===== config.mk =====
export PLATFORM = asap7
export DESIGN_NAME = bt_channel
export DESIGN_NICKNAME = d
export VERILOG_FILES = /design/src/rtl/bt_channel_pkg.sv /design/src/rtl/bt_channel_parity.sv /design/src/rtl/bt_channel.sv
export SDC_FILE = /design/constraint.sdc
export NUM_CORES = 1
export LEC_CHECK = 0
export BUFFER_PORTS_ARGS = -buffer_cell BUFx2_ASAP7_75t_R
export CORE_MARGIN = 3
export CORE_UTILIZATION = 50
export CORNER = TC
export CTS_BUF_LIST = BUFx16f_ASAP7_75t_R
export DETAILED_ROUTE_END_ITERATION = 8
export PLACE_DENSITY = 0.77
export SYNTH_ARGS = -nofsm -noshare
export SYNTH_HDL_FRONTEND = slang
export SYNTH_SLANG_ARGS = --single-unit

===== constraint.sdc =====
# times in ps, capacitances in fF
create_clock -name clk -period 800 [get_ports clk]
set_input_delay 120 -clock clk [delete_from_list [all_inputs] [get_ports clk]]
set_output_delay 120 -clock clk [all_outputs]
set_load 5 [all_outputs]

===== src/rtl/bt_channel_pkg.sv =====
// bt_channel_pkg: shared types and constants for the bus-and-tag selector channel.
//   - bt_state_e    : channel sequencing FSM states
//   - CMD_*         : CCW command codes understood by the host/CU pair
//   - ST_*          : status byte bit positions and masks
//   - CC_*          : condition codes reported to the host
//   - SEL_TIMEOUT   : cycles to wait for a CU to answer selection
package bt_channel_pkg;

    typedef enum logic [2:0] {
        IDLE        = 3'd0,
        SELECT      = 3'd1,
        COMMAND     = 3'd2,
        INIT_STATUS = 3'd3,
        DATA        = 3'd4,
        END         = 3'd5
    } bt_state_e;

    localparam logic [7:0] CMD_WRITE = 8'h01;
    localparam logic [7:0] CMD_READ  = 8'h02;
    localparam logic [7:0] CMD_NOP   = 8'h03;

    localparam int ST_BUSY_BIT = 4;
    localparam int ST_CE_BIT   = 3;
    localparam int ST_DE_BIT   = 2;
    localparam int ST_UC_BIT   = 1;

    localparam logic [7:0] ST_BUSY = 8'h10;
    localparam logic [7:0] ST_CE   = 8'h08;
    localparam logic [7:0] ST_DE   = 8'h04;
    localparam logic [7:0] ST_UC   = 8'h02;

    localparam logic [1:0] CC_STARTED  = 2'd0;
    localparam logic [1:0] CC_STORED   = 2'd1;
    localparam logic [1:0] CC_BUSY     = 2'd2;
    localparam logic [1:0] CC_NOT_OPER = 2'd3;

    // A CU that neither answers nor returns select within this many cycles
    // of SELECT entry is treated as absent.
    localparam logic [4:0] SEL_TIMEOUT = 5'd16;

    function automatic logic cmd_is_read(input logic [7:0] c);
        return (c[1:0] == 2'b10);
    endfunction

    function automatic logic cmd_is_write(input logic [7:0] c);
        return c[0];
    endfunction

endpackage


===== src/rtl/bt_channel_parity.sv =====
// odd_parity: combinational odd-parity generator for one bus byte.
//   data   in  8  byte on the bus
//   parity out 1  bit that makes the 9-bit word have an odd number of ones
module odd_parity (
    input  logic [7:0] data,
    output logic       parity
);
    assign parity = ~^data;
endmodule


===== src/rtl/bt_channel.sv =====
// bt_channel: selector-style bus-and-tag channel driving one chain (A) with a
// single control unit. Runs initial selection, command transfer, initial
// status, byte-at-a-time data transfer and ending status for one CCW.
//
// Ports
//   clk, reset            clock / asynchronous active-low reset
//   enable                raises a_operational_out; low forces IDLE, no tags
//   a_bus_out[_parity]    channel->CU byte with odd parity
//   a_bus_in[_parity]     CU->channel byte with odd parity
//   a_*_out               outbound tags (operational, hold, select, address,
//                         command, service, suppress)
//   a_*_in                inbound tags (operational, request, select, address,
//                         status, service)
//   addr, command, start  unit address and CCW command, taken on start
//   stop                  host stop request, remembered until the op ends
//   condition_code        0 started, 1 status stored, 2 busy, 3 not operational
//   status                last status byte accepted from the CU
//   data_send_*           AXI-Stream style write data from the host
//   data_recv_*           AXI-Stream style read data to the host
//
// Build option: define BT_CHANNEL_PARITY_CHECK_EN to check a_bus_in parity on
// every sampled byte; a mismatch reports unit check with condition code 1.
module bt_channel
    import bt_channel_pkg::*;
(
    input  logic       clk,
    input  logic       reset,
    input  logic       enable,
    output logic [7:0] a_bus_out,
    output logic       a_bus_out_parity,
    input  logic [7:0] a_bus_in,
    input  logic       a_bus_in_parity,
    output logic       a_operational_out,
    output logic       a_hold_out,
    output logic       a_select_out,
    output logic       a_address_out,
    output logic       a_command_out,
    output logic       a_service_out,
    output logic       a_suppress_out,
    input  logic       a_operational_in,
    input  logic       a_request_in,
    input  logic       a_select_in,
    input  logic       a_address_in,
    input  logic       a_status_in,
    input  logic       a_service_in,
    input  logic [7:0] addr,
    input  logic [7:0] command,
    input  logic       start,
    input  logic       stop,
    output logic [1:0] condition_code,
    output logic [7:0] status,
    input  logic [7:0] data_send_tdata,
    input  logic       data_send_tvalid,
    output logic       data_send_tready,
    output logic [7:0] data_recv_tdata,
    output logic       data_recv_tvalid,
    input  logic       data_recv_tready
);

    bt_state_e  state_q, state_d;
    logic [7:0] bus_q, bus_d;
    logic [7:0] cmd_q, cmd_d;
    logic [7:0] status_q, status_d;
    logic [7:0] rdata_q, rdata_d;
    logic [1:0] cc_q, cc_d;
    logic [4:0] selcnt_q, selcnt_d;
    logic       hold_q, hold_d;
    logic       sel_q, sel_d;
    logic       adr_q, adr_d;
    logic       cmdt_q, cmdt_d;
    logic       svc_q, svc_d;
    logic       rvalid_q, rvalid_d;
    logic       sready_q, sready_d;
    logic       stop_q, stop_d;
    logic       endp_q, endp_d;   // service_out is answering ending status
    logic       perr_q, perr_d;   // a bad-parity byte was seen this op
    logic       op_q;

    logic       par_err;
    logic [7:0] sampled;
    logic       unused_request;

    // request-in is only meaningful for CU-initiated reconnection, which a
    // selector channel with one device does not use.
    assign unused_request = a_request_in;

    odd_parity u_out_par (.data(bus_q), .parity(a_bus_out_parity));

`ifdef BT_CHANNEL_PARITY_CHECK_EN
    logic in_par;
    odd_parity u_in_par (.data(a_bus_in), .parity(in_par));
    assign par_err = (in_par != a_bus_in_parity);
`else
    logic unused_in_parity;
    assign unused_in_parity = a_bus_in_parity;
    assign par_err          = 1'b0;
`endif

    // Any status byte taken during an op carrying a parity error reports
    // unit check, so the host sees it even if the CU's own status was clean.
    assign sampled = a_bus_in | ((par_err || perr_q) ? ST_UC : 8'h00);

    always_comb begin
        state_d  = state_q;
        bus_d    = bus_q;
        cmd_d    = cmd_q;
        status_d = status_q;
        rdata_d  = rdata_q;
        cc_d     = cc_q;
        selcnt_d = selcnt_q;
        hold_d   = hold_q;
        sel_d    = sel_q;
        adr_d    = adr_q;
        cmdt_d   = cmdt_q;
        svc_d    = svc_q;
        rvalid_d = rvalid_q;
        sready_d = sready_q;
        stop_d   = stop_q;
        endp_d   = endp_q;
        perr_d   = perr_q;

        if (state_q != IDLE) begin
            if (start) cc_d = CC_BUSY;
            if (stop)  stop_d = 1'b1;
        end

        case (state_q)
            IDLE: begin
                if (start) begin
                    cmd_d    = command;
                    bus_d    = addr;
                    adr_d    = 1'b1;
                    cc_d     = CC_STARTED;
                    selcnt_d = '0;
                    perr_d   = 1'b0;
                    state_d  = SELECT;
                end
            end

            SELECT: begin
                selcnt_d = selcnt_q + 5'd1;
                if (!sel_q) begin
                    // address has been on the bus for a cycle; now select
                    hold_d = 1'b1;
                    sel_d  = 1'b1;
                end else if (a_select_in || selcnt_q == SEL_TIMEOUT) begin
                    // select propagated past the end of the chain: no CU
                    hold_d  = 1'b0;
                    sel_d   = 1'b0;
                    adr_d   = 1'b0;
                    bus_d   = '0;
                    stop_d  = 1'b0;
                    cc_d    = CC_NOT_OPER;
                    state_d = IDLE;
                end else if (a_operational_in && a_address_in) begin
                    hold_d  = 1'b0;
                    sel_d   = 1'b0;
                    adr_d   = 1'b0;
                    bus_d   = cmd_q;
                    cmdt_d  = 1'b1;
                    state_d = COMMAND;
                end
            end

            COMMAND: begin
                if (!a_address_in) begin
                    cmdt_d  = 1'b0;
                    bus_d   = '0;
                    state_d = INIT_STATUS;
                end
            end

            INIT_STATUS: begin
                if (!svc_q) begin
                    if (a_status_in) begin
                        status_d = sampled;
                        perr_d   = perr_q | par_err;
                        svc_d    = 1'b1;
                    end
                end else if (!a_status_in) begin
                    svc_d = 1'b0;
                    if (status_q == 8'h00) begin
                        state_d = DATA;
                    end else begin
                        cc_d    = CC_STORED;
                        state_d = END;
                    end
                end
            end

            DATA: begin
                if (svc_q) begin
                    if (endp_q) begin
                        if (!a_status_in) begin
                            svc_d   = 1'b0;
                            endp_d  = 1'b0;
                            state_d = END;
                        end
                    end else if (!a_service_in) begin
                        svc_d = 1'b0;
                        bus_d = '0;
                    end
                end else if (cmdt_q) begin
                    if (!a_service_in) cmdt_d = 1'b0;
                end else if (rvalid_q) begin
                    if (data_recv_tready) begin
                        rvalid_d = 1'b0;
                        svc_d    = 1'b1;
                    end else if (stop_q) begin
                        rvalid_d = 1'b0;
                        cmdt_d   = 1'b1;
                    end
                end else if (sready_q) begin
                    if (data_send_tvalid) begin
                        sready_d = 1'b0;
                        bus_d    = data_send_tdata;
                        svc_d    = 1'b1;
                    end else if (stop_q) begin
                        sready_d = 1'b0;
                        cmdt_d   = 1'b1;
                    end
                end else if (a_status_in) begin
                    status_d = sampled;
                    if (par_err || perr_q) cc_d = CC_STORED;
                    svc_d  = 1'b1;
                    endp_d = 1'b1;
                end else if (a_service_in) begin
                    if (cmd_is_read(cmd_q)) begin
                        if (par_err) begin
                            // refuse the corrupt byte; CU ends with status
                            perr_d = 1'b1;
                            cmdt_d = 1'b1;
                        end else begin
                            rdata_d  = a_bus_in;
                            rvalid_d = 1'b1;
                        end
                    end else if (cmd_is_write(cmd_q)) begin
                        sready_d = 1'b1;
                    end else begin
                        // control op has no data: answer a data request with stop
                        cmdt_d = 1'b1;
                    end
                end
            end

            END: begin
                hold_d   = 1'b0;
                sel_d    = 1'b0;
                adr_d    = 1'b0;
                cmdt_d   = 1'b0;
                svc_d    = 1'b0;
                endp_d   = 1'b0;
                rvalid_d = 1'b0;
                sready_d = 1'b0;
                bus_d    = '0;
                if (!a_operational_in) begin
                    stop_d  = 1'b0;
                    state_d = IDLE;
                end
            end

            default: state_d = IDLE;
        endcase

        if (!enable) begin
            state_d  = IDLE;
            hold_d   = 1'b0;
            sel_d    = 1'b0;
            adr_d    = 1'b0;
            cmdt_d   = 1'b0;
            svc_d    = 1'b0;
            endp_d   = 1'b0;
            rvalid_d = 1'b0;
            sready_d = 1'b0;
            stop_d   = 1'b0;
            bus_d    = '0;
        end
    end

    always_ff @(posedge clk or negedge reset) begin
        if (!reset) begin
            state_q  <= IDLE;
            bus_q    <= '0;
            cmd_q    <= '0;
            status_q <= '0;
            rdata_q  <= '0;
            cc_q     <= CC_STARTED;
            selcnt_q <= '0;
            hold_q   <= 1'b0;
            sel_q    <= 1'b0;
            adr_q    <= 1'b0;
            cmdt_q   <= 1'b0;
            svc_q    <= 1'b0;
            rvalid_q <= 1'b0;
            sready_q <= 1'b0;
            stop_q   <= 1'b0;
            endp_q   <= 1'b0;
            perr_q   <= 1'b0;
            op_q     <= 1'b0;
        end else begin
            state_q  <= state_d;
            bus_q    <= bus_d;
            cmd_q    <= cmd_d;
            status_q <= status_d;
            rdata_q  <= rdata_d;
            cc_q     <= cc_d;
            selcnt_q <= selcnt_d;
            hold_q   <= hold_d;
            sel_q    <= sel_d;
            adr_q    <= adr_d;
            cmdt_q   <= cmdt_d;
            svc_q    <= svc_d;
            rvalid_q <= rvalid_d;
            sready_q <= sready_d;
            stop_q   <= stop_d;
            endp_q   <= endp_d;
            perr_q   <= perr_d;
            op_q     <= enable;
        end
    end

    assign a_bus_out         = bus_q;
    assign a_operational_out = op_q;
    assign a_hold_out        = hold_q;
    assign a_select_out      = sel_q;
    assign a_address_out     = adr_q;
    assign a_command_out     = cmdt_q;
    assign a_service_out     = svc_q;
    assign a_suppress_out    = 1'b0;
    assign condition_code    = cc_q;
    assign status            = status_q;
    assign data_send_tready  = sready_q;
    assign data_recv_tdata   = rdata_q;
    assign data_recv_tvalid  = rvalid_q;

endmodule


### Word level (Yosys, flattened, before mapping)

Cells that the tools add are included.

| cells by class | value |
|---|---|
| add/subtract/negate cells | 1 |
| eq/ne operators | 43 |
| muxes and demuxes | 125 |
| bitwise logic cells | 5 |
| reductions and logical operators | 20 |

Operator list:

| operator | number |
|---|---|
| 8-bit 2-to-1 mux | 19 |
| 1-bit 2-to-1 mux | 71 |
| 3-bit != test (second input constant) | 14 |
| 8-bit case mux with 5 select lines | 1 |
| 3-bit 2-to-1 mux | 12 |
| 4-bit != test (second input constant) | 9 |
| 3-bit case mux with 6 select lines | 1 |
| 2-bit 2-to-1 mux | 8 |
| 8-bit case mux with 2 select lines | 1 |
| 2-bit != test (second input constant) | 6 |
| 1-bit case mux with 2 select lines | 6 |
| 6-bit AND reduction | 2 |
| 11-bit AND reduction | 1 |
| 5-bit case mux with 2 select lines | 1 |
| 10-bit AND reduction | 1 |
| 8-bit zero test | 1 |
| 4-bit by 1-bit != test with 1-bit output (second input constant) | 2 |
| 4-bit AND reduction | 2 |
| 8-bit AND reduction | 1 |
| 8-bit XNOR reduction | 1 |
| 3-bit by 2-bit == test with 1-bit output (second input constant) | 2 |
| 3-bit == test (second input constant) | 2 |
| 3-bit by 1-bit != test with 1-bit output (second input constant) | 2 |
| 6-bit by 1-bit != test with 1-bit output (second input constant) | 1 |
| 19 further kinds | 27 |

| word-level totals | value |
|---|---|
| flip-flop bits (word level) | 52 |
| input port bits | 46 |
| output and inout bits | 36 |
| word-level logic and storage cells | 211 |

### Depth between registers and ports, before layout

| logic depth | value |
|---|---|
| word-level depth | 10 |
| mapped depth | 9 |
| gate-level depth less buffers | 6 |

### Cells and area by module

From an unflattened synthesis, not the netlist that was laid out.

| second synthesis, totals | value |
|---|---|
| cell total of the unflattened synthesis | 359 |
| area total of the unflattened synthesis | 48.216 um2 |

By module, submodules not included:

| module | times used | cells an instance | area an instance (um2) | seq. area each (um2) |
|---|---|---|---|---|
| bt_channel | 1 | 352 | 47.035 | 19.712 |
| odd_parity | 1 | 7 | 1.181 | 0.000 |

### Worst setup path after synthesis

No wires, ideal clock.

| timing | value |
|---|---|
| path type | input-to-reg |
| start point | input port enable |
| end point | register state_q[0] |
| setup time | 18.8 ps |
| data arrival time | 301.7 ps |
| data required time | 781.2 ps |
| slack | 479.5 ps |
| cell stages on the path | 7 |
| buffers on the path | 1 |
| cells stage by stage | BUFx6f -> AND2x4 -> AND4x1 -> AO21x2 -> OR3x1 -> NOR2x1 -> OA21x2 |

| on the way | value |
|---|---|
| cells in the longest elaborated chain, start to end | 2 |
| elaborated cells between the ends (all ways) | 12 |
| classes of those cells | eq/ne (10); mux (1); reduce/logical (1) |

RTL lines:

| item | RTL line | source |
|---|---|---|
| start, declared | bt_channel.sv:28 | `input logic enable,` |
| 4-bit != test (no source line) or 3-bit != test (tied branches) | n/a |  |
| 10-bit AND reduction (no source line) | n/a |  |
| end signal, assigned | bt_channel.sv:301 | `state_q <= state_d;` |
| end, declared | bt_channel.sv:60 | `bt_state_e state_q, state_d;` |

Parallel ways exist; a longest one is shown, timed or not.
A chain may end at the register's enable or synchronous reset.

### Final worst setup path

| timing | value |
|---|---|
| start point | register state_q[2] |
| end point | register rdata_q[3], in the netlist data_recv_tdata[3] |

| on the way | value |
|---|---|
| cells in the longest elaborated chain, start to end | 2 |

RTL lines:

| item | RTL line | source |
|---|---|---|
| 3-bit == test | bt_channel.sv:127 | `case (state_q)` |
| 8-bit AND reduction (no source line) | n/a |  |
| end signal, assigned | bt_channel.sv:305 | `rdata_q <= rdata_d;` |
| end, declared | bt_channel.sv:64 | `logic [7:0] rdata_q, rdata_d;` |

Every way passes these cells.

==> results.yml <==
route:
  detail_route.drc_violations: 0
  drt_pass1_iterations: 4
  drt_wl_total_um: 1200
  drt-m2-wl_um: 388
  route.m3.wl_um: 543
  routedWlPerCell_um: 2.09
  via_count: 3818
  detail-route-antenna-nets: 0
  detailroute.wirelength.m4_um: 168
  drt_iter0_markers: 79
  vias_per_cell: 6.63
floorplan:
  floorplan.die.height_um: 16.1
  starting_density_of_the_core: 0.522
  die_x_um: 16.1
  io_pins: 82
  die_area_um2: 259
  floorplan.core_area_um2: 97.6
  placementRows: 36
global_route:
  grt_overflow: 0
  grt_first_pass_wirelength_um: 1860
  via_count_of_the_first_global_routing_pass: 3520
  grt_max_degree: 53
  groute.usage.overall: 0.0547
timing:
  slew_violations: 0
  fin_crit_ps: 377
  timing.slew.headroom: 0.270
  fin_tns_setup_ps: 0
  clock_skew_ps: 4.32
  whs_ps: 63.9
  max_freq_mhz: 2650
  rsz0062_at_grt: "no"
  postLayoutSetupSlackWorst_ps: 423
  timing_worst_slew_pin_value_ps: 234
  finalSetupViolCount: 0
  finalHoldViolCount: 0
  final_min_period_over_clock_period: 0.471
cts:
  ctsLongestPathBuffers: 2
  number_of_clock_sinks: 52
  postCtsResizedCells: 0
  htree_num_levels: 2
  cts-buffers-inserted: 5
  post-cts-setup-buffer-count: 0
  clockRootBuffer: "BUFx16f_ASAP7_75t_R"
  clk_transition_reported_paths_ps: 15
  clock_latency_ps: 44
  holdBufCountCts: 0
  tritoncts: "built"
logic_synthesis:
  synth_largest_type_area_fraction: 0.387
  synth_area_leader_cell: "DFFASRHQNx1_ASAP7_75t_R"
  synth_area_um2: 51.0
  synth.yosys.seq_area_share: 0.387
  synth_top_cells_by_area: "DFFASRHQNx1_ASAP7_75t_R (39%), AO21x1_ASAP7_75t_R (7.7%), OA21x2_ASAP7_75t_R (6.6%)"
  synth_most_common_cell: "DFFASRHQNx1_ASAP7_75t_R"
  synth.avg_cell_area_um2: 0.129
  syn_inst: 394
  ys_dominant_reg_cell: "DFFASRHQNx1_ASAP7_75t_R"
  yosys_warnings: 1
  postSynthRegisterBits: 52
  synth.top_cells.by_count: "DFFASRHQNx1_ASAP7_75t_R (52), INVx1_ASAP7_75t_R (50), AO21x1_ASAP7_75t_R (45), NAND2x1_ASAP7_75t_R (38), OA21x2_ASAP7_75t_R (33)"
  synth_cell_types: 34
  asyncSetResetFlopFracSynth: 1.00
power:
  net-switching-power_w: 0.000260
  power.ir.vdd_worst_uv: 5500
  p_sw_frac: 0.444
  p_clk_frac: 0.129
  intPower_w: 0.000325
  power.share.sequential: 0.298
  power_frac_comb: 0.572
  power-per-cell-area_mw_per_mm2: 9740
  power_leakage_nw: 41.7
worst_setup_path:
  crit_arrival_ps: 401
  cell_chain_of_the_critical_path: "INVx2, NAND2x1, OR4x1, NAND2x1, OA21x2"
  timing.critical_path.mode_cell: "NAND2x1_ASAP7_75t_R"
  crit_path_max_delay_cell_type: "DFFASRHQNx1_ASAP7_75t_R"
  kind_of_launch_point_of_the_worst_setup_path: "flip-flop"
  critical_path_class: "flip-flop to flip-flop"
  worst_ep_required_time_ps: 824
  ff2ff_path_depth: 5
  timing.critical_path.fanout_max: 17
  cpPeakStageDelay_ps: 112
  endpoint_kind: "flip-flop"
finish:
  nets: 549
  num_antenna_cells: 0
  n_fill_cell: 591
  fin_area_um2: 60.1
  drive_above_1_share: 0.313
  area_growth_pct: 17.9
status:
  status: "finished, final reports clean"
place:
  portBuffers: 78
  gp_congestion: 0.574
  pre_cts_ws_ps: 394
  placed_cell_area_um2: 58.2
  hpwl_um: 946
job:
  cap_viol_max_count: 0
worst_hold_path:
  hold_path.class: "flip-flop to flip-flop"
  hold_path_depth: 1
-- metrics by stage --
| stage | utilization | instances | total power [W] |
|---|---|---|---|
| floorplan | - | 445 | 0.000464 |
| global placement | 0.596 | 568 | 0.000509 |
| detailed placement | 0.596 | 568 | 0.000513 |
| CTS | 0.615 | 576 | 0.000589 |
| global route | 0.615 | 576 | 0.000608 |
| finish | 0.615 | 576 | 0.000585 |
-- worst paths after layout --
| path | to | slack, ps | start |
|---|---|---|---|
| hold reg to reg | a_bus_out[3] | 64 | a_bus_out[3] |
| setup reg to reg | data_recv_tdata[3] | 423 | state_q[2] |
| hold / removal | a_bus_out[3] | 64 | a_bus_out[3] |
| min in group asynchronous | a_bus_out[5] | 118 | reset |
| setup / recovery | data_recv_tdata[3] | 423 | state_q[2] |
| max in group asynchronous | data_recv_tdata[3] | 628 | reset |
-- cells in the final DEF (no fill, tap or decap) --
cell type	n
TIEHIx1_ASAP7_75t_R	52
BUFx2_ASAP7_75t_R	78
AND5x1_ASAP7_75t_R	2
OA21x2_ASAP7_75t_R	33
OR4x1_ASAP7_75t_R	14
AND2x4_ASAP7_75t_R	1
AO21x2_ASAP7_75t_R	1
OR3x1_ASAP7_75t_R	17
OAI21x1_ASAP7_75t_R	17
NAND2x1_ASAP7_75t_R	38
NOR2x1_ASAP7_75t_R	13
INVx2_ASAP7_75t_R	5
AND3x1_ASAP7_75t_R	15
XNOR2x2_ASAP7_75t_R	8
AND4x1_ASAP7_75t_R	9
TIELOx1_ASAP7_75t_R	1
INVx6_ASAP7_75t_R	1
AO32x1_ASAP7_75t_R	1
OR2x2_ASAP7_75t_R	7
NAND2x2_ASAP7_75t_R	2
BUFx16f_ASAP7_75t_R	5
OA211x2_ASAP7_75t_R	7
NOR3x2_ASAP7_75t_R	1
AO221x1_ASAP7_75t_R	2
NOR3x1_ASAP7_75t_R	1
INVx1_ASAP7_75t_R	50
AOI21x1_ASAP7_75t_R	14
OR5x1_ASAP7_75t_R	2
DFFASRHQNx1_ASAP7_75t_R	52
AOI22x1_ASAP7_75t_R	1
AO21x1_ASAP7_75t_R	45
AND2x2_ASAP7_75t_R	9
-- registers in the layout (all words and copies together), names as in the netlist, 2 cells and up --
signal / count
state_q: 3
data_recv_tdata: 8
selcnt_q: 5
a_bus_out: 8
status: 8
condition_code: 2
cmd_q: 8
-- critical path: cells and delay by family (launching register included) --
kind | cells | cell delay, ps
AO/OA/AOI/OAI | 1 | 25
flip-flops | 1 | 112
buffers and inverters | 1 | 48
AND/OR/NAND/NOR | 3 | 164
-- routing by layer --
layer,share of wire,global-route usage,vias to the layer above
M2,0.32,0.111,1990
M1,-,-,1490
M6,0,0,0
M5,0.084,0.0284,6
M4,0.14,0.0293,69
M7,0,0,-
M3,0.45,0.100,263
-- cells by family after synthesis --
| group | share of synthesized area |
|---|---|
| XOR/XNOR | 0.0252 |
| buffers and inverters | 0.100 |
| other | 0.00172 |
| AND/OR/NAND/NOR | 0.243 |
| flip-flops | 0.387 |
| AO/OA/AOI/OAI | 0.243 |
-- power groups by stage --
stage / registers, W / logic [W] / clock network [W]
5_1_grt: 0.000178 / 0.000351 / 0.0000785
3_3_place_gp: 0.000175 / 0.000334 / 0
3_5_place_dp: 0.000176 / 0.000337 / 0
2_1_floorplan: 0.000153 / 0.000311 / 0
6_report: 0.000175 / 0.000335 / 0.0000756
4_1_cts: 0.000174 / 0.000338 / 0.0000764
-- layout make-up --
| class | instances | area [um^2] | share of cell area |
|---|---|---|---|
| Multi-Input combinational cell | 260 | 26.0 | 0.434 |
| Sequential cell | 52 | 19.7 | 0.328 |
| Timing Repair Buffer | 78 | 5.69 | 0.0947 |
| Inverter | 53 | 2.36 | 0.0393 |
| Tie cell | 53 | 2.32 | 0.0386 |
| Tap cell | 72 | 2.10 | 0.0350 |
| Clock buffer | 5 | 1.60 | 0.0267 |
| Clock inverter | 3 | 0.233 | 0.00388 |
Note: power is estimated with default switching activity, not from simulation.
